### src/rtl/float2fix.sv
// float2fix: 3-stage IEEE-754 single to signed fixed-point converter.
// Shadowed runtime config, rounding modes, saturation and event counters.
module float2fix #(
   parameter int DATA_W = 32,
   parameter int FRAC_W = 6,
   parameter int CNT_W  = 16
) (
   input  logic              clk,
   input  logic              rst,
   input  logic              running,
   input  logic              run,
   input  logic [FRAC_W-1:0] frac,
   input  logic [1:0]        rnd,
   input  logic              sat,
   input  logic [31:0]       in0,
   output logic [DATA_W-1:0] out0,
   output logic [CNT_W-1:0]  ovf_cnt,
   output logic [CNT_W-1:0]  nan_cnt
);

   localparam int SHW = (FRAC_W > 8 ? FRAC_W : 8) + 2;
   localparam int WW  = DATA_W + 25;

   localparam logic signed [SHW-1:0] OVF_SH = SHW'(DATA_W - 24);
   localparam logic [DATA_W:0] LIM_N =
      (DATA_W+1)'(1) << (DATA_W - 1);
   localparam logic [DATA_W:0] LIM_P = LIM_N - (DATA_W+1)'(1);
   localparam logic [DATA_W-1:0] INT_MIN =
      {1'b1, {(DATA_W-1){1'b0}}};
   localparam logic [DATA_W-1:0] INT_MAX = ~INT_MIN;

   typedef struct packed {
      logic           s;
      logic [23:0]    m;
      logic [SHW-1:0] sh;
      logic           nan;
      logic           inf;
      logic [1:0]     rnd;
      logic           sat;
   } s1_t;

   typedef struct packed {
      logic              s;
      logic [DATA_W-1:0] mag;
      logic              g;
      logic              st;
      logic              ovf;
      logic              nan;
      logic [1:0]        rnd;
      logic              sat;
   } s2_t;

   logic [FRAC_W-1:0] cfg_frac;
   logic [1:0]        cfg_rnd;
   logic              cfg_sat;

   s1_t s1, s1_d;
   s2_t s2, s2_d;

   logic [7:0]        e;
   logic [SHW-1:0]    nsh;
   logic [WW-1:0]     mw;
   logic [48:0]       rw;
   logic              inc;
   logic              over;
   logic [DATA_W:0]   magp;
   logic [DATA_W-1:0] res;

   assign e = in0[30:23];

   always_ff @(posedge clk) begin
      if (rst) begin
         cfg_frac <= '0;
         cfg_rnd  <= '0;
         cfg_sat  <= 1'b1;
      end else if (run) begin
         cfg_frac <= frac;
         cfg_rnd  <= rnd;
         cfg_sat  <= sat;
      end
   end

   // Config travels with each sample so in-flight data keeps its mode.
   always_comb begin
      s1_d     = '0;
      s1_d.s   = in0[31];
      s1_d.sh  = SHW'(e) - SHW'(150) + SHW'(cfg_frac);
      s1_d.rnd = cfg_rnd;
      s1_d.sat = cfg_sat;
      unique case (1'b1)
         (e == 8'd0): begin
         end
         (e == 8'hff): begin
            s1_d.nan = |in0[22:0];
            s1_d.inf = ~|in0[22:0];
         end
         default: s1_d.m = {1'b1, in0[22:0]};
      endcase
   end

   // Overflow is decided from the shift count, not the shifted value.
   always_comb begin
      s2_d     = '0;
      s2_d.s   = s1.s;
      s2_d.nan = s1.nan;
      s2_d.rnd = s1.rnd;
      s2_d.sat = s1.sat;
      s2_d.ovf = s1.inf |
                 (s1.m[23] & ($signed(s1.sh) > OVF_SH));
      nsh = -s1.sh;
      mw  = WW'(s1.m) << s1.sh;
      rw  = {s1.m, 25'b0} >> nsh;
      if (!s1.sh[SHW-1]) begin
         s2_d.mag = mw[DATA_W-1:0];
      end else if (nsh > SHW'(25)) begin
         s2_d.st = |s1.m;
      end else begin
         s2_d.mag = DATA_W'(rw[48:25]);
         s2_d.g   = rw[24];
         s2_d.st  = |rw[23:0];
      end
   end

   always_comb begin
      inc = 1'b0;
      case (s2.rnd)
         2'd1: inc = s2.g & (s2.st | s2.mag[0]);
         2'd2: inc = s2.s & (s2.g | s2.st);
         2'd3: inc = ~s2.s & (s2.g | s2.st);
         default: inc = 1'b0;
      endcase
      magp = {1'b0, s2.mag} + {{DATA_W{1'b0}}, inc};
      over = s2.ovf | (magp > (s2.s ? LIM_N : LIM_P));
      res  = s2.s ? -magp[DATA_W-1:0] : magp[DATA_W-1:0];
      if (over)
         res = (s2.sat & ~s2.s) ? INT_MAX : INT_MIN;
   end

   always_ff @(posedge clk) begin
      if (rst) begin
         s1      <= '0;
         s2      <= '0;
         out0    <= '0;
         ovf_cnt <= '0;
         nan_cnt <= '0;
      end else begin
         s1   <= s1_d;
         s2   <= s2_d;
         out0 <= res;
         if (run) begin
            ovf_cnt <= '0;
            nan_cnt <= '0;
         end else if (running) begin
            if (over && !(&ovf_cnt))
               ovf_cnt <= ovf_cnt + CNT_W'(1);
            if (s2.nan && !(&nan_cnt))
               nan_cnt <= nan_cnt + CNT_W'(1);
         end
      end
   end

endmodule

### config.mk
export PLATFORM = ihp-sg13g2
export DESIGN_NAME = float2fix
export DESIGN_NICKNAME = d
export VERILOG_FILES = /design/src/rtl/float2fix.sv
export SDC_FILE = /design/constraint.sdc
export NUM_CORES = 1
export LEC_CHECK = 0
export ABC_AREA = 1
export BUFFER_PORTS_ARGS = -buffer_cell sg13g2_buf_1
export CORE_UTILIZATION = 40
export CTS_CLUSTER_DIAMETER = 60
export CTS_CLUSTER_SIZE = 4
export DETAILED_ROUTE_END_ITERATION = 6
export SYNTH_ARGS = -nofsm -noshare
export SYNTH_HDL_FRONTEND = slang
export SYNTH_SLANG_ARGS = --single-unit
export TNS_END_PERCENT = 5
### constraint.sdc
create_clock -name clk -period 3.35 [get_ports clk]
set_clock_uncertainty 0.2 [all_clocks]
set_input_delay 0.335 -clock clk [delete_from_list [all_inputs] [get_ports clk]]
set_output_delay 0.335 -clock clk [all_outputs]
set_load 0.1 [all_outputs]
== Yosys cells after proc, flatten, opt, wreduce, memory -nomap -nowiden ==
Index checks and enable logic that the tools add are counted.
Operators by class
  equality and inequality tests: 4
  reduce and logical (&&, ||, !) cells: 19
  shift operators: 2
  magnitude comparators: 3
  bitwise operators: 12
  add/sub/neg operators: 7
  multiplexer cells: 9
Operators by type and width (number)
  32-bit 2-to-1 mux: 5
  49-bit by 10-bit right shift with 49-bit output: 1
  24-bit OR reduction: 2
  32-bit by 1-bit adder with 33-bit output: 1
  33-bit by 32-bit greater-than comparator with 1-bit output: 1
  16-bit by 1-bit adder with 16-bit output, second input constant: 2
  32-bit negator: 1
  16-bit AND reduction: 2
  24-bit by 10-bit << shifter with 32-bit output: 1
  25-bit 2-to-1 mux: 1
  24-bit 2-to-1 mux: 1
  23-bit OR reduction: 1
  10-bit by 5-bit greater-than comparator with 1-bit output, second input constant: 2
  9-bit by 7-bit adder with 10-bit output: 1
  10-bit negator: 1
  3-bit OR reduction: 3
  8-bit by 8-bit subtractor with 9-bit output, second input constant: 1
  8-bit equality test, second input constant: 1
  8-bit zero test: 1
  2-bit OR reduction: 3
  1-bit AND: 5
  2-bit equality test, second input constant: 2
  1-bit OR: 4
  2-bit AND reduction: 2
  other kinds (6): 11
Word-level totals
  flip-flop bits (word level): 153

== Logic depth before layout (Yosys ltp) ==
Gate-level depths: netlist of the first run.
  depth after elaboration: 8
  depth in mapped cells: 31
  mapped depth without buffers: 30

== Worst setup path before layout of the first run ==
No wires, ideal clock.
  kind: register to register
  from: register s2[2] (netlist name)
  to: register out0[30]
  arrival: 2.859 ns
  data required time: 3.024 ns
  slack: 0.165 ns
  path buffers: 4
  stages on the path, launching flop included: 28
  cells stage by stage: dfrbpq_1 buf_8 a21oi_1 nor2_1 nand3_1 nor3_2 nand4_1 nor3_2 nand4_1 nor3_2 nand4_1 nor3_2 nand4_1 nor3_2 nand3_1 buf_2 nand2_2 nand2b_1 nand2_1 nand3_1 nand2_1 nand3_1 nand2_2 nand2_2 nand3_1 buf_4 buf_8 a21oi_1
On the way
  word-level cells in the longest chain between the ends: 6
RTL lines
  start: declaration: line 58  | s2_t s2, s2_d;
  start signal: assignment: line 142  | s2 <= '0;
  start signal: assignment: line 148  | s2 <= s2_d;
  2-bit equality test or 2-bit by 1-bit equality test with 1-bit output (tied branches): line 126  | case (s2.rnd)
  1-bit one-hot mux with 3 select lines *: line 126
  32-bit by 1-bit adder with 33-bit output *: line 132  | magp = {1'b0, s2.mag} + {{DATA_W{1'b0}}, inc};
  32-bit negator or 33-bit by 32-bit greater-than comparator with 1-bit output (tied branches): line 134, 133
  32-bit 2-to-1 mux or 1-bit OR (tied branches): line 134, 133
  32-bit 2-to-1 mux *: line 135  | if (over)
  end signal: assignment: line 149  | out0 <= res;
  end: declaration: line 16  | output logic [DATA_W-1:0] out0,
Mark *: on every way between the ends. The rest lies on a longest branch, timed or not.
A chain may end at the register's enable or synchronous reset.

== Final worst setup path of the first run ==
  from: register s2[2] (netlist name)
  to: register out0[19]
The elaborated chain is that of the path after synthesis.

==> results of run 1 <==
[final cells by class]
class                           instances  share of cell area
Inverter                              178              0.0398
Clock inverter                          8             0.00176
Sequential cell                       152               0.301
Multi-Input combinational cell       1168               0.429
Timing Repair Buffer                  334               0.122
Tie cell                              152              0.0446
Clock buffer                           49              0.0609
[layout by cell type, fill, tap and decap left out, drive strengths merged]
master | netlist | layout
tiehi | 1 | 152
nor4 | 13 | 13
xor2 | 6 | 6
dlygate4sd3 | 0 | 37
a221oi | 4 | 4
nand2 | 334 | 334
buf | 77 | 346
nand2b | 38 | 38
xnor2 | 48 | 48
inv | 178 | 186
mux2 | 29 | 29
nor2b | 45 | 45
nor2 | 193 | 193
or2 | 1 | 1
a21o | 9 | 9
o21ai | 129 | 129
nor3 | 47 | 47
and2 | 11 | 11
nand4 | 29 | 29
nand3 | 53 | 53
a21oi | 164 | 164
a22oi | 8 | 8
nand3b | 3 | 3
and3 | 4 | 4
dfrbpq | 152 | 152
[state kept, by name (all words and copies together), names as in the netlist]
register,flops
ovf_cnt,16
cfg_rnd,2
out0,32
nan_cnt,16
cfg_sat,1
s1,39
cfg_frac,6
s2,40
[final timing paths]
check	slack (ps)	cells after the start	end	from
min reg2reg	60	1	s2[39]	s1[39]
max	-130	34	out0[19]	s2[2]
min	20	3	cfg_rnd[1]	rnd[1]
max reg2reg	-130	34	out0[19]	s2[2]
[metal layers]
layer	vias up	GRT usage	wire length [um]
Metal1	5989	-	-
Metal3	280	0.132	18100
Metal5	-	0	25
Metal4	2	0.00132	1770
Metal2	4895	0.219	22800
[through the flow]
step	power [mW]	cell area (sq um)	setup TNS [ps]
after floorplan	3.51	20700	0
after global placement	3.79	21900	-918
after detailed placement	3.80	21900	-4930
after CTS	5.94	24500	-2410
after global routing	6.18	24700	-17230
final	5.93	24700	-4120
[worst min-delay path: cells and delay by family]
family,cells,cell delay [ps]
AO/OA/AOI/OAI,2,140
buffers and inverters,1,50
[cells by family (layout without fill, tap and decap cells)]
group	count (synthesis)	count (layout)
multiplexers	29	29
AND/OR/NAND/NOR	771	771
AO/OA/AOI/OAI	314	314
buffers and inverters	255	569
flip-flops	152	152
XOR/XNOR	54	54
other	1	152
[power groups by stage]
stage	clock network [mW]	registers, mW	logic, mW
6_report	2.06	2.65	1.21
5_1_grt	2.19	2.66	1.33
2_1_floorplan	0	2.82	0.697
4_1_cts	2.10	2.65	1.18
3_3_place_gp	0	2.67	1.12
3_5_place_dp	0	2.67	1.12
[repair_timing]
action / 4_1_cts / 5_1_grt
hold endpoints to repair: 36 / 0
setup endpoints to repair: 42 / 49
hold buffers: 37 / 0
gates resized for setup: 42 / 19
pin swaps: 16 / 7
setup buffers: 26 / 11
==> run metrics, run 1 <==
status=finished with violations; failing checks=fanout limit, setup timing; FF/Latch Area=7450 sq um; clk slew on worst S/H paths=~30 ps; mux share of post-synthesis cell area=0.0268; GRT overflow=0; final hold slack=20.6 ps; gpl congestion=0.537; Main synth FF type=dfrbpq_1; crit path DAT=3520 ps; Vias/cell=5.47; Multi-input gate area=about 11000 sq um; largest family of logic cells by synthesized area=simple AND/OR/NAND/NOR gates; Post-synth top cells=nand2_1, nor2_1, inv_1; Layout Cells excl Fill=2041; drt drc=0; Simple-Gate Fraction of Synth Area=0.319; die span in x=256 um; drt first pass iters=5; WP data required=3390 ps; Max H-tree Level=5; VDD IR max=0.0147 V; Synth Register Bits=~150; Ys Warns=1; Crit Path Max Fanout=8; clock buffer depth=3; Net Switching=1.49 mW; P per Cell Area=around 240 nW/um^2; die area=65700 sq um; Final Hold Viols=0; diode count=0; leak pwr=between 1500 and 2000 nW; DRT iter0 DRCs=602; Worst-Skew Late Latency=370 ps; final WL=42700 um; max-fanout violation count=1; clk sinks=152; Initial Util=0.405; Critical-path top delay cell=dfrbpq_2; Final Cycle Share=1.04; Cells after Synth=around 1.6k; crit-path max cell delay=210 ps; Placed Instances=1911; Synth cell types=33; Root Buffer=buf_8; Compound-Gate Fraction of Synth Area=0.149; critical path's top delay family=simple AND/OR/NAND/NOR gates; area leader, netlist=dfrbpq_1; CP dominant cell by count=buf_1; Hold Crit Class=input port to flop; Clk pwr share=0.348; detailed-placement wirelength estimate=34200 um; GRT Util Overall=0.0857; vias=11.2k; Final Setup Violations=46; kind of critical path=flop to flop; P_int=4.43 mW; Fill cells=2925; Boundary Pins=109; CTS tree=built; Post-Syn Area per Cell=12.4 sq um; Final Worst Setup Slack=-132 ps; Syn Std Cell Area=19600 sq um; Tap Cells=0; placeable core area=48400 sq um; Logic pwr share=0.204; sequential share of the synthesized area=0.380; DRT antenna net count=0; Setup crit end kind=flop; CTS buffer count=49; largest net degree at the start of global routing=17; row cnt=just under 60; IO Port Bufs=108; WP buf/inv=12; Area Overhead vs Synth=26.1%; Max-Cap Viols=0; final critical-path required period=3480 ps; NumNets Final=2080; vias in the first global route=approximately 11k; first-pass GRT wire length=67800 um; CP Launch Type=flop; RSZ-0062 raised after global routing=yes; Yosys top cell area share=0.380; drt wl/cell=20.9 um; Max-slew headroom=0.825; Sw Share=0.251; pre-CTS WS=-202 ps; Seq pwr share=0.448; xor and xnor area share after synthesis=0.0400; synth top area cells=dfrbpq_1, nand2_1, a21oi_1, nor2_1, o21ai_1; Final Util=0.511; most frequent cell after synthesis=nand2_1; Worst-Margin Slew=roughly 440 ps; Slew Viols, Final=0; Max Clk Rate=roughly 0.29 GHz; Die Height=about 260 um; antenna violations before repair=0; share of cells above drive strength 1=0.0617
Note: power is estimated with default switching activity, not from simulation.
==> run 2: changes to the inputs <==
--- a/config.mk
+++ b/config.mk
@@ -11,6 +11,8 @@
 export CTS_CLUSTER_DIAMETER = 60
 export CTS_CLUSTER_SIZE = 4
 export DETAILED_ROUTE_END_ITERATION = 6
+export GPL_ROUTABILITY_DRIVEN = 0
+export MAX_ROUTING_LAYER = Metal4
 export SYNTH_ARGS = -nofsm -noshare
 export SYNTH_HDL_FRONTEND = slang
 export SYNTH_SLANG_ARGS = --single-unit
==> constraint.sdc (replaced) <==
create_clock -name clk -period 3.7 [get_ports clk]
set_clock_uncertainty 0.2 [all_clocks]
set_input_delay 0.37 -clock clk [delete_from_list [all_inputs] [get_ports clk]]
set_output_delay 0.37 -clock clk [all_outputs]
set_load 0.1 [all_outputs]
==> run 2 against run 1 <==
Net effect:
- the flow finishes with violations (fanout limit)
- via count is 0.58% higher
- clock-buffer cell count stayed put
- sequential cell count stayed put
- first-iteration DRC count is 19% higher
- worst setup slack better by 280 ps
- die area stayed put
- register-to-register slack better by 280 ps
- non-clock buffer count is 36 lower
- global-route usage is 3.0 points higher
- sequential share of layout area is 0.25 points higher
- worst hold slack better by 12 ps
- combinational power is 9% lower
- largest cell class unchanged
==> run metrics, run 2 (synthesized netlist as in run 1, its figures left out) <==
Boundary Pins=roughly 110; crit-path max cell delay=roughly 210 ps; final hold slack=32.6 ps; Hold Crit Class=input port to flop; status=finished with violations; Max-Cap Viols=0; CP Launch Type=flop; Initial Util=0.405; die span in x=256 um; first-pass GRT wire length=66100 um; Worst-Skew Late Latency=370 ps; Max H-tree Level=5; Root Buffer=buf_8; VDD IR max=0.00351 V; Layout Cells excl Fill=2005; drt wl/cell=~21 um; Logic pwr share=0.204; Final Util=0.506; detailed-placement wirelength estimate=roughly 34000 um; Placed Instances=~1.9k; Vias/cell=5.60; DRT antenna net count=0; placeable core area=around 48000 sq um; CP dominant cell by count=nand3_1; max-fanout violation count=1; drt first pass iters=5; max FFs per register=40; Final Setup Violations=0; GRT Util Overall=0.116; row cnt=58; RSZ-0062 raised after global routing=yes; Reg2Reg Depth=28; P_int=4.01 mW; Max-slew headroom=0.822; Critical-path top delay cell=dfrbpq_2; hold depth=2; P per Cell Area=approximately 220 nW/um^2; most frequent cells in the layout=nand2_1, buf_1, inv_1; largest net degree at the start of global routing=17; final critical-path required period=3550 ps; critical path's top delay family=simple AND/OR/NAND/NOR gates; Sw Share=0.253; Seq pwr share=0.448; Final Hold Viols=0; DRT iter0 DRCs=717; CTS buffer count=49; clock buffer depth=3; Placed Area=around 22000 sq um; leak pwr=approximately 1600 nW; WP buf/inv=5; share of cells above drive strength 1=0.0718; Setup crit end kind=flop; vias=11.2k; Largest Register=s2; clk sinks=around 150; drt drc=0; IO Port Bufs=108; GRT overflow=0; clk slew on worst S/H paths=30 ps; Tap Cells=0; die area=65700 sq um; Die Height=256 um; Max Clk Rate=0.281 GHz; WP data required=3750 ps; failing checks=fanout limit; diode count=0; Worst-Margin Slew=445 ps; design area=24500 sq um; antenna violations before repair=0; most common cell after layout, fill and taps aside=nand2_1; Net Switching=~1.4 mW; Crit Path Max Fanout=7; Setup TNS=0 ps; NumNets Final=between 2k and 2.5k; Area Overhead vs Synth=25.1%; kind of critical path=flop to flop; CTS tree=built; Clk pwr share=0.348; vias in the first global route=10.8k; Final Cycle Share=0.961; Slew Viols, Final=0; final WL=42700 um; crit path DAT=3600 ps; Reg2Reg Setup Slack=150 ps; WP depth=28; top flop regs=s2 x40, s1 x39, out0 x32
-- run 2: changes by cell type in the layout (fill, tap and decap cells not counted), moves of 2 or more --
cell / change
a21oi_1: -10
a21oi_2: +10
buf_1: -30
buf_4: -2
buf_8: -2
dlygate4sd3_1: -3
nand2_1: -10
nand2_2: +10
nor2_1: -3
nor2_2: +3
nor2b_1: +2
nor2b_2: -2
-- run 2: stage by stage --
step	setup WS (ps)	power, mW
final	145	5.37
after global routing	-145	5.59
after CTS	9.26	5.33
after detailed placement	-67.0	3.42
after global placement	112	3.41
after floorplan	515	3.18
-- run 2: timing repair --
action | 4_1_cts | 5_1_grt
setup buffers | 2 | 34
resized for setup | 0 | 82
endpoints found under the setup margin | 8 | 48
endpoints found under the hold margin | 30 | 3
hold buffers | 30 | 4
pin swaps | 0 | 26
-- run 2: power groups by stage --
stage          Sequential (mW)  Combinational [mW]  Clock, mW
4_1_cts                   2.40                1.03       1.90
3_3_place_gp              2.42               0.992          0
5_1_grt                   2.41                1.20       1.98
2_1_floorplan             2.55               0.631          0
6_report                  2.40                1.10       1.87
3_5_place_dp              2.42                1.00          0
-- run 2: final timing paths --
path               from       end
setup reg to reg  s2[2]  out0[18]
setup / recovery  s2[2]  out0[18]
hold / removal      rst     s1[7]
hold reg to reg   s1[4]     s2[3]
-- run 2: cell type report --
type / count / area [sq um]
Inverter: 178 / 974
Multi-Input combinational cell: 1168 / 10700
Tie cell: 152 / 1100
Clock buffer: 49 / 1500
Sequential cell: 152 / 7450
Fill cell: 2924 / 23900
Timing Repair Buffer: 298 / 2730
Clock inverter: 8 / 43.5
-- run 2: metal layers --
layer | track usage | wire, um | vias up
Metal2 | 0.208 | 22300 | 4940
Metal5 | - | 0 | -
Metal4 | 0.00198 | 2070 | 0
Metal3 | 0.132 | 18200 | 370
Metal1 | - | - | 5921
==> run 3: changes to the inputs <==
==> constraint.sdc (replaced) <==
create_clock -name clk -period 3.7 [get_ports clk]
set_clock_uncertainty 0.2 [all_clocks]
set_input_delay 0.74 -clock clk [delete_from_list [all_inputs] [get_ports clk]]
set_output_delay 0.74 -clock clk [all_outputs]
set_load 0.1 [all_outputs]
==> run 3 against run 2 <==
Net effect:
- the run still ends with fanout limit unresolved
- sequential share of layout area increased by 0.54 points
- total power decreased by 0.34%
- first-iteration DRC count increased by 4.5%
- non-clock buffer count decreased by 22
- maximum frequency increased by 0.39%
- worst setup slack gained 14 ps
- core utilization is 0.88 points lower
- worst hold slack gained 19 ps
- cell area is 1.7% lower
- critical path depth is 1 higher
- routed wire length fell by 0.19%
- largest power group unchanged
==> run metrics, run 3 (synthesized netlist as in run 1, its figures left out) <==
routed wl Metal3=18700 um; detailed-placement wirelength estimate=34400 um; Max Clk Rate=roughly 0.28 GHz; Vias/cell=5.60; die area=65700 sq um; Critical-path top delay cell=dfrbpq_2; Initial Util=0.405; CTS tree=built; Boundary Pins=109; clk slew on worst S/H paths=30 ps; design area=24100 sq um; RSZ-0062 raised after global routing=yes; Worst-Skew Late Latency=about 370 ps; final WL=42600 um; drt first pass iters=5; DRT antenna net count=0; antenna violations before repair=0; vias in the first global route=10.9k; crit path launch=s2[2]; Final Cycle Share=0.957; Final Util=0.497; Slew Viols, Final=0; IO Port Bufs=108; Metal4 WL=1720 um; VDD IR max=0.00820 V; status=finished with violations; GRT Util Overall=0.116; row cnt=58; Hold Crit Start=s1[4]; kind of critical path=flop to flop; P per Cell Area=about 220 nW/um^2; Final Setup Violations=0; Setup crit end kind=flop; leak pwr=1610 nW; Crit Path Max Fanout=7; vias=approximately 11k; Tap Cells=0; final hold slack=51.3 ps; DRT iter0 DRCs=749; NumNets Final=2022; Area Overhead vs Synth=22.9%; GRT overflow=0; Placed Area=around 22000 sq um; CP Launch Type=flop; clk sinks=roughly 150; Max-slew headroom=0.822; clock buffer depth=3; CTS Hold Bufs=0; Root Buffer=buf_8; final critical-path required period=~3500 ps; drt drc=0; WP data required=3740 ps; Fill cells=2981; Final Hold Viols=0; die span in x=256 um; Max-Cap Viols=0; top flop regs=s2 x40, s1 x39, out0 x32; Max H-tree Level=5; CTS buffer count=49; crit path DAT=between 3000 and 4000 ps; Hold Crit Class=flop to flop; diode count=0; max-fanout violation count=1; largest net degree at the start of global routing=17; Die Height=roughly 260 um; Routed Metal2 length=22200 um; most common cell after layout, fill and taps aside=nand2_1; first-pass GRT wire length=66500 um; failing checks=fanout limit; max FFs per register=40; Largest Register=s2; crit-path max cell delay=220 ps; worst reg2reg path startpoint=s2[2]; share of cells above drive strength 1=0.0767; Placed Instances=1891; placeable core area=roughly 48000 sq um; most frequent cells in the layout=nand2_1, buf_1, nor2_1; Layout Cells excl Fill=1983; highest routed layer=Metal4; Multi-input gate area=10700 sq um; FF/Latch Area=7450 sq um; drt wl/cell=21.5 um; Worst-Margin Slew=447 ps
## run 3: final cells by class
| class | instances | area share |
|---|---|---|
| multi-input combinational | 1168 | 0.444 |
| tie | 152 | 0.0458 |
| sequential | 152 | 0.309 |
| timing repair buffer | 276 | 0.0955 |
| clock buffer | 49 | 0.0625 |
| inverter | 178 | 0.0408 |
| clock inverter | 8 | 0.00181 |
## run 3: metal layers
metal	up-vias	track usage
Metal1	5869	-
Metal2	4947	0.207
Metal5	-	-
Metal4	0	0.000792
Metal3	287	0.135
## run 3: final timing paths
| kind | endpoint | slack, ps | cells past startpoint |
|---|---|---|---|
| worst max-delay path | ovf_cnt[12] | 160 | 29 |
| worst max register to register | ovf_cnt[12] | 160 | 29 |
| worst min-delay path | s2[3] | 50 | 1 |
| worst min register to register | s2[3] | 50 | 1 |
## run 3: worst max-delay path, delay by kind of cell, from the launching register on
kind	cells	cell delay, ps
AND/OR/NAND/NOR	21	2220
flip-flops	1	220
buffers and inverters	5	470
XOR/XNOR	2	210
AO/OA/AOI/OAI	1	70
## run 3: where the power goes
group          total [mW]  internal (mW)  switching, mW
registers            2.40           2.36         0.0414
clock network        1.86           1.29          0.575
logic                1.08          0.344          0.736
total                5.35           3.99           1.35
## run 3: repair_timing
action                                  4_1_cts  5_1_grt
endpoints found under the setup margin        0       48
setup buffers                                 0       35
gates resized for setup                       0       87
## run 3: through the flow
step / total power [mW] / TNS [ps] / setup WS (ps)
after floorplan: 3.18 / 0 / 515
after global placement: 3.42 / 0 / 165
after detailed placement: 3.43 / 0 / 34.3
after CTS: 5.31 / 0 / 26.5
after global routing: 5.57 / -5560 / -174
final: 5.35 / 0 / 159
